<file path="src/rtl/tt_pll_pkg.sv">
// Shared PLL types and constants used by the loop-filter scan controller.
package tt_pll_pkg;

    localparam int LPF_ACC_W = 32;

    typedef enum logic [1:0] {
        IDLE,
        SHIFT,
        DONE
    } scan_state_t;

    typedef enum logic {
        SCAN_READ  = 1'b0,
        SCAN_WRITE = 1'b1
    } scan_op_e;

endpackage

</file>
<file path="src/rtl/tt_lpf_scan_ctrl_if.sv">
// Command/response bundle between the register block and the scan controller.
interface tt_lpf_scan_ctrl_if #(
    parameter int SCAN_LEN = tt_pll_pkg::LPF_ACC_W
);
    logic                i_cmd_valid;
    logic                o_cmd_ready;
    logic                i_cmd_write;
    logic [SCAN_LEN-1:0] i_cmd_wdata;
    logic                o_busy;
    logic                o_done;
    logic [SCAN_LEN-1:0] o_rdata;

    modport master (
        output i_cmd_valid, i_cmd_write, i_cmd_wdata,
        input  o_cmd_ready, o_busy, o_done, o_rdata
    );

    modport slave (
        input  i_cmd_valid, i_cmd_write, i_cmd_wdata,
        output o_cmd_ready, o_busy, o_done, o_rdata
    );
endinterface

</file>
<file path="src/rtl/tt_lpf_scan_ctrl_shreg.sv">
// Generic left-shifting register with parallel load and serial input.
// The parallel output is an MSB-aligned window of OUT_W bits.
module tt_scan_shreg #(
    parameter int W     = 32,
    parameter int OUT_W = 32
) (
    input  logic             i_clk_gen,
    input  logic             i_rst,
    input  logic             load,
    input  logic [W-1:0]     load_data,
    input  logic             shift_en,
    input  logic             ser_in,
    output logic [OUT_W-1:0] q_out
);
    logic [W-1:0] q;

    always_ff @(posedge i_clk_gen) begin
        if (i_rst) begin
            q <= '0;
        end else if (load) begin
            q <= load_data;
        end else if (shift_en) begin
            q <= {q[W-2:0], ser_in};
        end
    end

    assign q_out = q[W-1 -: OUT_W];
endmodule

</file>
<file path="src/rtl/tt_lpf_scan_ctrl.sv">
// Turns one read/write command into a single full rotation of the loop
// filter's scan chain, capturing the pre-pass accumulator on the way.
module tt_lpf_scan_ctrl
    import tt_pll_pkg::*;
#(
    parameter int SCAN_LEN = LPF_ACC_W
) (
    input  logic              i_clk_gen,
    input  logic              i_rst,
    tt_lpf_scan_ctrl_if.slave cmd,
    output logic              o_scan_en,
    output logic              o_scan_in,
    input  logic              i_scan_out
);
    localparam int               CNT_W    = $clog2(SCAN_LEN);
    localparam logic [CNT_W-1:0] CNT_LAST = CNT_W'(SCAN_LEN - 1);

    scan_state_t         state;
    scan_op_e            op;
    logic [CNT_W-1:0]    cnt;
    logic                ready_q;
    logic                busy_q;
    logic                done_q;
    logic                accept;
    logic                tx_msb;
    logic [SCAN_LEN-1:0] cap_q;

    assign accept = (state == IDLE) && cmd.i_cmd_valid;

    always_ff @(posedge i_clk_gen) begin
        if (i_rst) begin
            state   <= IDLE;
            op      <= SCAN_READ;
            cnt     <= '0;
            ready_q <= 1'b1;
            busy_q  <= 1'b0;
            done_q  <= 1'b0;
        end else begin
            case (state)
                IDLE: begin
                    done_q <= 1'b0;
                    if (accept) begin
                        state   <= SHIFT;
                        op      <= scan_op_e'(cmd.i_cmd_write);
                        cnt     <= '0;
                        ready_q <= 1'b0;
                        busy_q  <= 1'b1;
                    end
                end
                SHIFT: begin
                    // Terminal count is compared, so the counter never wraps.
                    if (cnt == CNT_LAST) begin
                        state  <= DONE;
                        busy_q <= 1'b0;
                        done_q <= 1'b1;
                    end else begin
                        cnt <= cnt + 1'b1;
                    end
                end
                DONE: begin
                    state   <= IDLE;
                    done_q  <= 1'b0;
                    ready_q <= 1'b1;
                end
                default: begin
                    state   <= IDLE;
                    ready_q <= 1'b1;
                    busy_q  <= 1'b0;
                    done_q  <= 1'b0;
                end
            endcase
        end
    end

    tt_scan_shreg #(.W(SCAN_LEN), .OUT_W(1)) u_tx (
        .i_clk_gen (i_clk_gen),
        .i_rst     (i_rst),
        .load      (accept),
        .load_data (cmd.i_cmd_wdata),
        .shift_en  (busy_q),
        .ser_in    (1'b0),
        .q_out     (tx_msb)
    );

    // Capture is never loaded: it only fills during SHIFT, so it holds the
    // last pass's result until the next pass starts overwriting it.
    tt_scan_shreg #(.W(SCAN_LEN), .OUT_W(SCAN_LEN)) u_cap (
        .i_clk_gen (i_clk_gen),
        .i_rst     (i_rst),
        .load      (1'b0),
        .load_data ('0),
        .shift_en  (busy_q),
        .ser_in    (i_scan_out),
        .q_out     (cap_q)
    );

    // Reads feed scan-out straight back so the chain rotates unchanged.
    assign o_scan_en       = busy_q;
    assign o_scan_in       = busy_q & ((op == SCAN_WRITE) ? tx_msb : i_scan_out);
    assign cmd.o_cmd_ready = ready_q;
    assign cmd.o_busy      = busy_q;
    assign cmd.o_done      = done_q;
    assign cmd.o_rdata     = cap_q;
endmodule

</file>
<file path="src/flat_wrapper.sv">
// flat-port wrapper written by rule: the top's interface ports become plain ports
module tt_lpf_scan_ctrl_flat import tt_pll_pkg::*;
#(
    parameter int SCAN_LEN = LPF_ACC_W
)
  (i_clk_gen, i_rst, o_scan_en, o_scan_in, i_scan_out, cmd_i_cmd_valid, cmd_i_cmd_write, cmd_i_cmd_wdata, cmd_o_cmd_ready, cmd_o_busy, cmd_o_done, cmd_o_rdata);
  tt_lpf_scan_ctrl_if #(.SCAN_LEN(SCAN_LEN)) cmd_i ();
  input  logic i_clk_gen;
  input  logic i_rst;
  output logic o_scan_en;
  output logic o_scan_in;
  input  logic i_scan_out;
  input wire logic [$bits(cmd_i.i_cmd_valid)-1:0] cmd_i_cmd_valid;
  input wire logic [$bits(cmd_i.i_cmd_write)-1:0] cmd_i_cmd_write;
  input wire logic [$bits(cmd_i.i_cmd_wdata)-1:0] cmd_i_cmd_wdata;
  output wire logic [$bits(cmd_i.o_cmd_ready)-1:0] cmd_o_cmd_ready;
  output wire logic [$bits(cmd_i.o_busy)-1:0] cmd_o_busy;
  output wire logic [$bits(cmd_i.o_done)-1:0] cmd_o_done;
  output wire logic [$bits(cmd_i.o_rdata)-1:0] cmd_o_rdata;
  assign cmd_i.i_cmd_valid = cmd_i_cmd_valid;
  assign cmd_i.i_cmd_write = cmd_i_cmd_write;
  assign cmd_i.i_cmd_wdata = cmd_i_cmd_wdata;
  assign cmd_o_cmd_ready = cmd_i.o_cmd_ready;
  assign cmd_o_busy = cmd_i.o_busy;
  assign cmd_o_done = cmd_i.o_done;
  assign cmd_o_rdata = cmd_i.o_rdata;
  tt_lpf_scan_ctrl #(.SCAN_LEN(SCAN_LEN)) u_core (.i_clk_gen(i_clk_gen), .i_rst(i_rst), .cmd(cmd_i), .o_scan_en(o_scan_en), .o_scan_in(o_scan_in), .i_scan_out(i_scan_out));
endmodule
</file>
<file path="config.mk">
export PLATFORM = ihp-sg13g2
export DESIGN_NAME = tt_lpf_scan_ctrl_flat
export DESIGN_NICKNAME = d
export VERILOG_FILES = /design/src/rtl/tt_pll_pkg.sv /design/src/rtl/tt_lpf_scan_ctrl_if.sv /design/src/rtl/tt_lpf_scan_ctrl_shreg.sv /design/src/rtl/tt_lpf_scan_ctrl.sv /design/src/flat_wrapper.sv
export SDC_FILE = /design/constraint.sdc
export NUM_CORES = 1
export LEC_CHECK = 0
export ABC_AREA = 0
export BUFFER_PORTS_ARGS = -buffer_cell sg13g2_buf_2
export CAP_MARGIN = 20
export CORE_UTILIZATION = 45
export CTS_CLUSTER_DIAMETER = 120
export DETAILED_ROUTE_END_ITERATION = 10
export GPL_TIMING_DRIVEN = 0
export HOLD_SLACK_MARGIN = 0.02
export PLACE_DENSITY = 0.74
export SLEW_MARGIN = 5
export SYNTH_ARGS = -nofsm -noshare
export SYNTH_HDL_FRONTEND = slang
export SYNTH_SLANG_ARGS = --single-unit
</file>
<file path="constraint.sdc">
create_clock -name i_clk_gen -period 1 [get_ports i_clk_gen]
set_input_delay 0 -clock i_clk_gen [delete_from_list [all_inputs] [get_ports i_clk_gen]]
set_output_delay 0 -clock i_clk_gen [all_outputs]
set_load 0.02 [all_outputs]
</file>
### After elaboration in Yosys (flattened, before gate mapping)

Cells that the tools add are included.

* register bits after elaboration: 75
* latch bits: 0
* bits in writable memories: 0
* memory bits (read-only): 0
* input port bits: 37
* output and inout port bits: 37
* word-level logic and storage cells: 42
* memories: 0

* add/subtract/negate cells: 1
* $mul: 0
* divide/modulo/power cells: 0
* $lt $le $gt $ge: 0
* eq/ne operators: 6
* shifts and indexed selects: 0
* multiplexer cells: 14
* bitwise gates (word level): 3
* reduce and logical (&&, ||, !) cells: 10

Operators with widths (count)
* two-way mux 32 bit: 2
* two-way mux 5 bit: 2
* one-hot mux 5 bit (2 select lines): 1
* AND reduction 2 bit: 3
* AND reduction 3 bit: 2
* adder 5 x 1 -> 5 bit, second input constant: 1
* equality test 5 bit, second input constant: 1
* two-way mux 1 bit: 4
* two-way mux 2 bit: 2
* inequality test 2 x 1 -> 1 bit, second input constant: 2
* one-hot mux 2 bit (2 select lines): 1
* nonzero test 2 bit: 2
* one-hot mux 1 bit (3 select lines): 1
* equality test 2 x 1 -> 1 bit, second input constant: 1
* equality test 2 bit, second input constant: 1
* zero test 2 bit: 1
* inequality test 2 bit, second input constant: 1
* NOT 1 bit: 2
* one-hot mux 1 bit (2 select lines): 1
* OR reduction 2 bit: 1
* bitwise AND 1 bit: 1
* logical AND 1 bit: 1

### Depth between registers and ports, before layout

Gate-level depths: netlist of the first run.

* depth in word-level cells: 4
* depth in mapped cells: 6
* mapped depth without buffers: 3

### Modules after synthesis

A second synthesis of the first run with hierarchy kept.

* cell total of the unflattened synthesis: 412
* area, all modules: 7569.6 µm²

Modules (own cells, without submodules)
* tt_scan_shreg: instances 2, cells each 176, area each 3262.3 µm²
* tt_lpf_scan_ctrl: instances 1, cells each 60, area each 1045.0 µm²

### Least setup slack after synthesis of the first run

Ideal clock, no wire load.

* path kind: reg-to-reg
* from: reg u_core.busy_q, in the netlist u_core.cmd.o_busy
* to: reg u_core.u_tx.q[19]
* library setup time: 0.126 ns
* data arrival time: 0.694 ns
* data required time: 0.874 ns
* setup slack: 0.181 ns
* stages on the path, launching flop included: 7
* buffers on the path: 3
* cell sequence: dfrbpq_1 > buf_2 > buf_8 > buf_2 > nor2b_1 > a221oi_1 > nor3_1

* longest elaborated chain between the ends: 1

Ends and longest elaborated chain
* from (decl): RTL line tt_lpf_scan_ctrl.sv:22 `logic busy_q;`
* from (signal assigned): RTL line tt_lpf_scan_ctrl.sv:36 `busy_q <= 1'b0;`
* from (signal assigned): RTL line tt_lpf_scan_ctrl.sv:47 `busy_q <= 1'b1;`
* from (signal assigned): RTL line tt_lpf_scan_ctrl.sv:54 `busy_q <= 1'b0;`
* nonzero test 2 bit (no source line)
* to (signal assigned): RTL line tt_lpf_scan_ctrl_shreg.sv:21 `q <= load_data;`
* to (signal assigned): RTL line tt_lpf_scan_ctrl_shreg.sv:23 `q <= {q[W-2:0], ser_in};`
* to (decl): RTL line tt_lpf_scan_ctrl_shreg.sv:15 `logic [W-1:0] q;`

No other way between the ends.
A chain may end at the register's enable or synchronous reset.

### Worst setup path in the final report of the first run

* from: reg u_core.state[1]
* to: reg u_core.u_tx.q[11]

* longest elaborated chain between the ends: 3

Ends and longest elaborated chain
* from (decl): RTL line tt_lpf_scan_ctrl.sv:18 `scan_state_t state;`
* from (signal assigned): RTL line tt_lpf_scan_ctrl.sv:32 `state <= IDLE;`
* from (signal assigned): RTL line tt_lpf_scan_ctrl.sv:43 `state <= SHIFT;`
* from (signal assigned): RTL line tt_lpf_scan_ctrl.sv:53 `state <= DONE;`
* zero test 2 bit (*): RTL line tt_lpf_scan_ctrl.sv:28 `assign accept = (state == IDLE) && cmd.i_cmd_valid;`
* logical AND 1 bit (*): RTL line tt_lpf_scan_ctrl.sv:28
* two-way mux 32 bit or nonzero test 2 bit (tied branches)

Mark *: on every way between the ends. The rest lies on a longest branch, timed or not.

==> parameters.txt, run 1 <==
Parameter                              Value

Pwr
  Pwr per Cell Area    about 720 nW/um^2
  Part of the power in registers    slightly below 60%
  Clk network pwr share    roughly 28%
  Sw power    ~1.2 mW
  Cell-internal power    5.91 mW
  Sw Ratio    17.0%
  Portion of total power attributed to combinational logic    between 10% and 20%
  Leakage power summed over all cells    390 nW
  Maximum resistive drop on vdd    slightly above 10 mV

Final layout
  Proportion of layout cells with a drive suffix above 1    between 20% and 30%
  Area delta synth->final    45.7%
  Total area of multi-input combinational cells    2690 um^2
  Area of all placed cells without fillers    just under 10000 um^2
  Share of the core filled with cells    around two thirds
  Final non-filler cell total    around 640
  Ant. Diodes    0
  Flip-flop and latch area    approximately 3700 um^2
  Total of fill cells in the finished design    approximately 690
  Number of nets in the layout    675

Die
  Chip height    158 um
  Initial cell density of the core    between 40% and 50%
  Overall die width    between 150 and 200 um
  Num tapcells    0
  Die Area    25000 um^2
  Area of the placeable core    approximately 15000 um^2
  Top-level I/O count    between 70 and 80
  FP Rows    32

Clocking
  Number of levels the H-tree was split into    4
  Worst-skew pair later-pin latency    0.33 ns
  Clock tree from TritonCTS    done
  Sinks on the clock net    between 70 and 80
  Clk slew on worst S/H paths    0.03 ns
  Clk buf depth    2
  Total CTS buffers    17
  Clock root buffer master    sg13g2_buf_4

Status
  Failing checks    fanout limit
  Run status    finished, violations left

Yosys
  Post-synthesis sequential area ratio    54.0%
  Library cells used by synthesis    27
  Syn Std Cell Area    6800 um^2
  Mean Syn Cell Area    17.3 um^2
  Count of mapped cells out of synthesis    about 390
  Register bit count reported by yosys    75
  Total number of yosys warnings    1

Route
  Vias after detailed routing    3598
  Post-DRT Antenna Nets    0
  Number of detailed-routing iterations run before antenna repair    5
  Starting DRT DRC Count    roughly 300
  Vias per inst    between 5 and 6
  Residual DRC count    0
  Total Routed Length    between 15 and 20 mm
  Average wire length per cell after detail routing    between 20 and 25 um

Placed design
  Port Buf Inserts    72
  Routability congestion estimate    between 0.5 and 0.6
  Cell Count Post-Placement    roughly 580
  Detailed placement HPWL    about 11 mm
  Cell area after placement    around 8300 um^2

Timing
  Actual transition at the worst max-transition pin    between 0.2 and 0.25 ns
  Number of hold violations in the final report    0
  Setup repair after global routing missed its margin    true
  Slew HR    between 90% and 100%
  Final hold slack    approximately 0.066 ns
  Clk_skew    0.00588 ns
  Portion of the clock cycle consumed by the worst path in the final layout    a little over nine tenths
  Pins Over Slew Limit    0
  Final setup vio count    0
  Pins over their fanout limit    1
  Final min period    slightly below 1 ns
  Fmax    1.01 GHz

Worst hold path
  Worst min path class    primary input to register
  Count of cells along the worst hold path    3

Critical path
  Cell count of the worst reg-to-reg path    7
  Category of the worst setup path capture point    register
  Arrival time of the worst setup path    approximately 1.2 ns
  Crit Path Max Fanout    8
  Kind of critical path    register to register
  CP Launch Type    register
  Required time reported for the critical path endpoint    around 1.2 ns

Global route
  Initial antenna violation count    0
  Grt ovf    0
  Largest net degree at the start of global routing    17
  Via count of the first global-routing pass    approximately 3.6k
  Wire length of the first global-routing pass    about 24 mm
  Total global routing track utilization    ~8.4%

Flow run
  Maxcap violations    0
-- state kept, by name, summed over array words and instances, names as in the netlist --
name,cells
u_core.u_cap.q_out,32
u_core.u_tx.q,32
u_core.cnt,5
u_core.state,2
u_core.cmd.o_busy,1
u_core.cmd.o_cmd_ready,1
u_core.cmd.o_done,1
u_core.op,1
-- power by group through the flow --
stage	Combinational (mW)	Clock, mW	Sequential (mW)
6_report	0.865	2.01	4.25
2_1_floorplan	0.415	0	4.28
4_1_cts	0.825	2.04	4.25
5_1_grt	0.937	2.18	4.26
3_5_place_dp	0.612	0	4.28
3_3_place_gp	0.562	0	4.28
-- worst max-delay path: stages (launching register included) --
cell and delay, ns:
sg13g2_dfrbpq_1 0.18, sg13g2_buf_8 0.08, sg13g2_buf_2 0.09, sg13g2_buf_8 0.09
sg13g2_buf_2 0.10, sg13g2_buf_8 0.10, sg13g2_nor3_1 0.16, sg13g2_nor3_2 0.06
-- placed cells by master, fill, tap and decap left out, types with 33 or more instances in the layout --
cell	netlist	final
sg13g2_dfrbpq_1	75	73
sg13g2_a21oi_1	41	41
sg13g2_buf_2	17	87
sg13g2_buf_1	13	36
sg13g2_buf_8	10	37
sg13g2_nor3_1	62	47
sg13g2_nor2b_1	34	33
sg13g2_nand2_1	36	36
sg13g2_dlygate4sd3_1	0	35
sg13g2_nand2b_1	35	35
sg13g2_tiehi	1	75
-- Yosys cell counts, drive strengths merged --
master   n  area [um^2]
dfrbpq  75         3670
nor3    62          562
a21oi   41          372
buf     41          499
nand2   36          261
nand2b  35          318
nor2b   35          321
a221oi  31          450
inv      8         45.4
o21ai    8         72.6
and2     3         27.2
nand3    3         27.2
nor2     3         21.8
and3     2         25.4
nor4     2         21.8
or4      2         29.0
a21o     1         12.7
a22oi    1         10.8
and4     1         14.5
mux2     1         18.1
nand3b   1         12.7
tiehi    1         7.26
-- layout make-up --
type	count	area share, %
timing repair buffer	156	20.2
clock buffer	17	3.95
sequential	75	37.1
buffer	37	5.34
inverter	8	0.457
clock inverter	5	0.274
tie	75	5.49
multi-input combinational	268	27.2
-- logic make-up after synthesis --
logic type	share of synthesized area [%]
AO/OA/AOI/OAI	13.5
AND/OR/NAND/NOR	24.1
other	0.107
multiplexers	0.267
buffers and inverters	8.00
flip-flops	54.0
-- what timing repair did --
action | in CTS | in global routing
hold buffers | 35 | 0
pin swaps | 5 | 9
resized for setup | 66 | 34
setup buffers | 10 | 3
endpoints found under the hold margin | 37 | 0
endpoints found under the setup margin | 64 | 39
-- final timing paths --
kind,startpoint,endpoint,slack [ns]
worst max register to register,u_core.state[1],u_core.u_tx.q[11],0.01
worst max-delay path,u_core.state[1],u_core.u_tx.q[11],0.01
worst min-delay path,i_rst,u_core.u_cap.q_out[1],0.07
worst min register to register,u_core.cmd.o_done,u_core.cmd.o_done,0.30
-- routing by layer --
layer   wire length [um]  GRT usage (%)  up-vias
Metal1                 -              -     1867
Metal2              8560           22.4     1606
Metal3              6390           12.1      120
Metal4               719          0.184        5
Metal5                36              0        -
-- through the flow --
| stage | setup TNS (ns) | power [mW] | setup slack (ns) |
|---|---|---|---|
| 2_1_floorplan | 0 | 4.69 | 0.181 |
| 3_3_place_gp | 0 | 4.84 | 0.111 |
| 3_5_place_dp | -15.66 | 4.90 | -0.410 |
| 4_1_cts | -0.0422 | 7.11 | -0.0386 |
| 5_1_grt | -0.293 | 7.37 | -0.0716 |
| 6_report | 0 | 7.13 | 0.0116 |
Power figures use the tool's default switching activity.
==> run 2, diff against run 1 <==
PLACE_DENSITY = 0.73   (was 0.74)
SYNTH_HIERARCHICAL = 1   (was default)
==> run 2 against run 1 <==
Net effect:
- the flow finishes with violations (fanout limit, setup timing)
- hold slack improved by 0.17 ns
- cell count up 5.8%
- combinational power up 38%
- largest cell class unchanged
- global-route usage is 0.89 points lower
- area after synthesis grew 11%
- sequential share of layout area is 2.2 points lower
- power up 6.7%
- largest power group unchanged
- core utilization is 1.4 points lower
- via count decreased by 5.6%
- fmax is 2.2% lower
==> parameters.txt, run 2 <==
Parameter                              Value

Timing
  Final min period    1.01 ns (+0.0226 ns)
  Setup ws final    -0.0110 ns (-0.0226 ns)
  Pins over their fanout limit    1 (unchanged)
  Actual transition at the worst max-transition pin    0.208 ns (-0.00917 ns)
  Fmax    0.989 GHz (-2.2%)
  Slew HR    91.7% (+0.37 points)
  Final setup vio count    2 (+2)
  Setup repair after global routing missed its margin    true
  Clk_skew    0.00364 ns (-0.00224 ns)
  Portion of the clock cycle consumed by the worst path in the final layout    101% (+2.3 points)
  Number of hold violations in the final report    0 (unchanged)
  Pins Over Slew Limit    0 (unchanged)

Critical path
  Crit Path Max Fanout    8 (unchanged)
  Most common cell on crit path    sg13g2_buf_16
  Crit-path slowest cell    sg13g2_dfrbpq_2
  Launch instance of the worst register-to-register path    u_core/cmd.o_busy
  Category of the worst setup path capture point    register
  Ordered cell list for the critical path    buf_16 > buf_16 > buf_4 > mux2_1 > o21ai_1 > nor2_1
  Arrival time of the worst setup path    1.22 ns (+0.02 ns)
  Kind of critical path    register to register
  Cell count of the worst reg-to-reg path    6 (-1)
  CP Launch Type    register
  Maximum cell stage delay along the critical path    0.24 ns (+0.06 ns)
  Required time reported for the critical path endpoint    1.21 ns (about the same)
  Reg-to-reg slack, setup    -0.01 ns (-0.02 ns)
  Reg2Reg Capture Point    u_core/u_tx/q[1]

Die
  Overall die width    165 um (+4.3%)
  Top-level I/O count    74 (unchanged)
  Area of the placeable core    16100 um^2 (+8.8%)
  Die Area    27100 um^2 (+8.7%)
  Initial cell density of the core    47.0% (+1.0 points)
  FP Rows    33 (+3.1%)
  Num tapcells    0 (unchanged)
  Chip height    165 um (+4.3%)

Final layout
  Most common cell after layout, fill and taps aside    sg13g2_buf_2
  Area delta synth->final    39.5%
  Flip-flop and latch area    3680 um^2 (about the same)
  Ant. Diodes    0 (unchanged)
  Total area of multi-input combinational cells    3240 um^2 (+20%)
  Proportion of layout cells with a drive suffix above 1    21.4% (-3.6 points)
  Total of fill cells in the finished design    774 (+12%)
  Most used cells in the layout excluding fill and tap cells    sg13g2_buf_2, sg13g2_tiehi, sg13g2_dfrbpq_1
  Number of nets in the layout    712 (+5.5%)

Route
  Total Routed Length    14.5 mm (-7.5%)
  Number of detailed-routing iterations run before antenna repair    4 (-1)
  Starting DRT DRC Count    184 (-38%)
  Vias per inst    5.01 (-11%)
  Residual DRC count    0 (unchanged)
  Vias after detailed routing    3396 (-5.6%)
  Post-DRT Antenna Nets    0 (unchanged)
  Average wire length per cell after detail routing    21.4 um (-13%)

Clocking
  Clk buf depth    2 (unchanged)
  Number of levels the H-tree was split into    4 (unchanged)
  Worst-skew pair later-pin latency    0.34 ns (about the same)
  Clock root buffer master    sg13g2_buf_4
  Sinks on the clock net    75 (unchanged)
  Total CTS buffers    17 (unchanged)
  Clock tree from TritonCTS    done
  Clk slew on worst S/H paths    0.03 ns (about the same)

Global route
  Initial antenna violation count    0 (unchanged)
  Wire length of the first global-routing pass    22.9 mm (-3.0%)
  Via count of the first global-routing pass    3571 (-1.8%)
  Grt ovf    0 (unchanged)
  Total global routing track utilization    7.48% (-0.89 points)
  Largest net degree at the start of global routing    17 (unchanged)

Yosys
  Count of mapped cells out of synthesis    412 (+4.8%)
  Library cell with the highest instance count after synthesis    sg13g2_dfrbpq_1
  Area share of the largest cell type after synthesis    48.5% (-5.5 points)
  Syn Std Cell Area    7570 um^2 (+11%)
  Largest cells by area after synthesis    sg13g2_dfrbpq_1, sg13g2_mux2_1, sg13g2_o21ai_1, sg13g2_nand2b_1, sg13g2_nor2_1
  Area leader, netlist    sg13g2_dfrbpq_1
  Register bit count reported by yosys    75 (unchanged)
  Total number of yosys warnings    6 (+5)
  Post-synthesis sequential area ratio    48.5% (-5.5 points)
  Mean Syn Cell Area    18.4 um^2 (+6.1%)
  Library cells used by synthesis    31 (+15%)
  Commonest register cell after synthesis    sg13g2_dfrbpq_1
  Post-synth top cells    sg13g2_dfrbpq_1, sg13g2_nor2_1, sg13g2_o21ai_1

Placed design
  Detailed placement HPWL    10.0 mm (-7.7%)
  Worst slack after detailed placement    -0.483 ns (-0.0727 ns)
  Port Buf Inserts    72 (unchanged)
  Routability congestion estimate    0.487 (-5.1%)

Flow run
  Maxcap violations    0 (unchanged)

Worst hold path
  Worst hold endpoint    u_core/op
  Count of cells along the worst hold path    4 (+1)
  Beginning of the worst hold path    cmd_i_cmd_write
  Worst min path class    primary input to register

Status
  Run status    finished, violations left
  Failing checks    fanout limit, setup timing

Pwr
  Sum of internal, switching and leakage power    7.60 mW (+6.7%)
  Pwr per Cell Area    720 nW/um^2 (+0.18%)
  Maximum resistive drop on vdd    7.50 mV (-26%)
  Leakage power summed over all cells    434 nW (+11%)
-- run 2: cell types whose count changed after synthesis, sizes merged, moves of 33 or more --
cell / delta
nor2b: -33
mux2: +65
o21ai: +60
nor3: -59
a21oi: -35
nor2: +69
-- run 2: per-stage QoR --
step           std cells  TNS [ns]  util, %  instance area (um^2)  hold WS [ns]
2_1_floorplan        517         0        -                  8330         0.106
3_3_place_gp         589     -5.06     55.8                  8980         0.188
3_5_place_dp         610    -18.55     56.7                  9140         0.164
4_1_cts              675         0     64.9                 10500         0.218
5_1_grt              678     -1.22     65.6                 10600         0.224
6_report             678   -0.0142     65.6                 10600         0.231
-- run 2: kinds of logic after synthesis --
group | Yosys count | synth area share, %
mux | 66 | 15.9
buf+inv | 35 | 8.32
other cells | 4 | 0.384
compound gates | 76 | 9.23
simple gates | 156 | 17.6
flops | 75 | 48.5
-- run 2: timing repair --
item                       4_1_cts  5_1_grt
hold buffers                    36        0
setup buffers                    8        4
pin swaps                        1        5
hold endpoints to repair        44        0
gates resized for setup         43        9
setup endpoints to repair       56       50
-- run 2: layout make-up --
| type | count | area share [%] |
|---|---|---|
| timing repair buffer | 141 | 16.7 |
| clock buffer | 17 | 3.71 |
| tie | 109 | 7.49 |
| inverter | 2 | 0.103 |
| clock inverter | 5 | 0.258 |
| sequential | 75 | 34.9 |
| buffer | 31 | 6.17 |
| multi-input combinational | 298 | 30.7 |
-- run 2: worst max-delay path by stage --
stage	startpoint	endpoint	slack [ns]	cells past startpoint
floorplan	u_core/state[0]	u_core/u_tx/q[21]	0.01	7
global placement	u_core/state[0]	u_core/u_tx/q[25]	-0.18	7
detailed placement	u_core/state[1]	u_core/u_tx/q[9]	-0.48	10
CTS	u_core/state[0]	u_core/u_tx/q[17]	0.0009	8
global route	u_core/state[0]	u_core/u_tx/q[8]	-0.07	8
finish	u_core/cmd.o_busy	u_core/u_tx/q[1]	-0.01	6
-- run 2: per-layer routing --
metal,global-route usage (%),vias to the layer above,wire length [um]
Metal1,-,1866,-
Metal2,20.4,1489,8470
Metal3,10.6,41,5890
Metal4,0,0,171
Metal5,0,-,0
-- run 2: critical path, delay by kind of cell, from the launching register on --
family	cells	cell delay, ns
compound gates	1	0.12
buf+inv	3	0.30
flops	1	0.24
mux	1	0.17
simple gates	1	0.06
-- run 2: report_power, final --
part | switching, mW | internal [mW]
clock | 0.801 | 1.22
combinational | 0.491 | 0.697
sequential | 0.0896 | 4.30
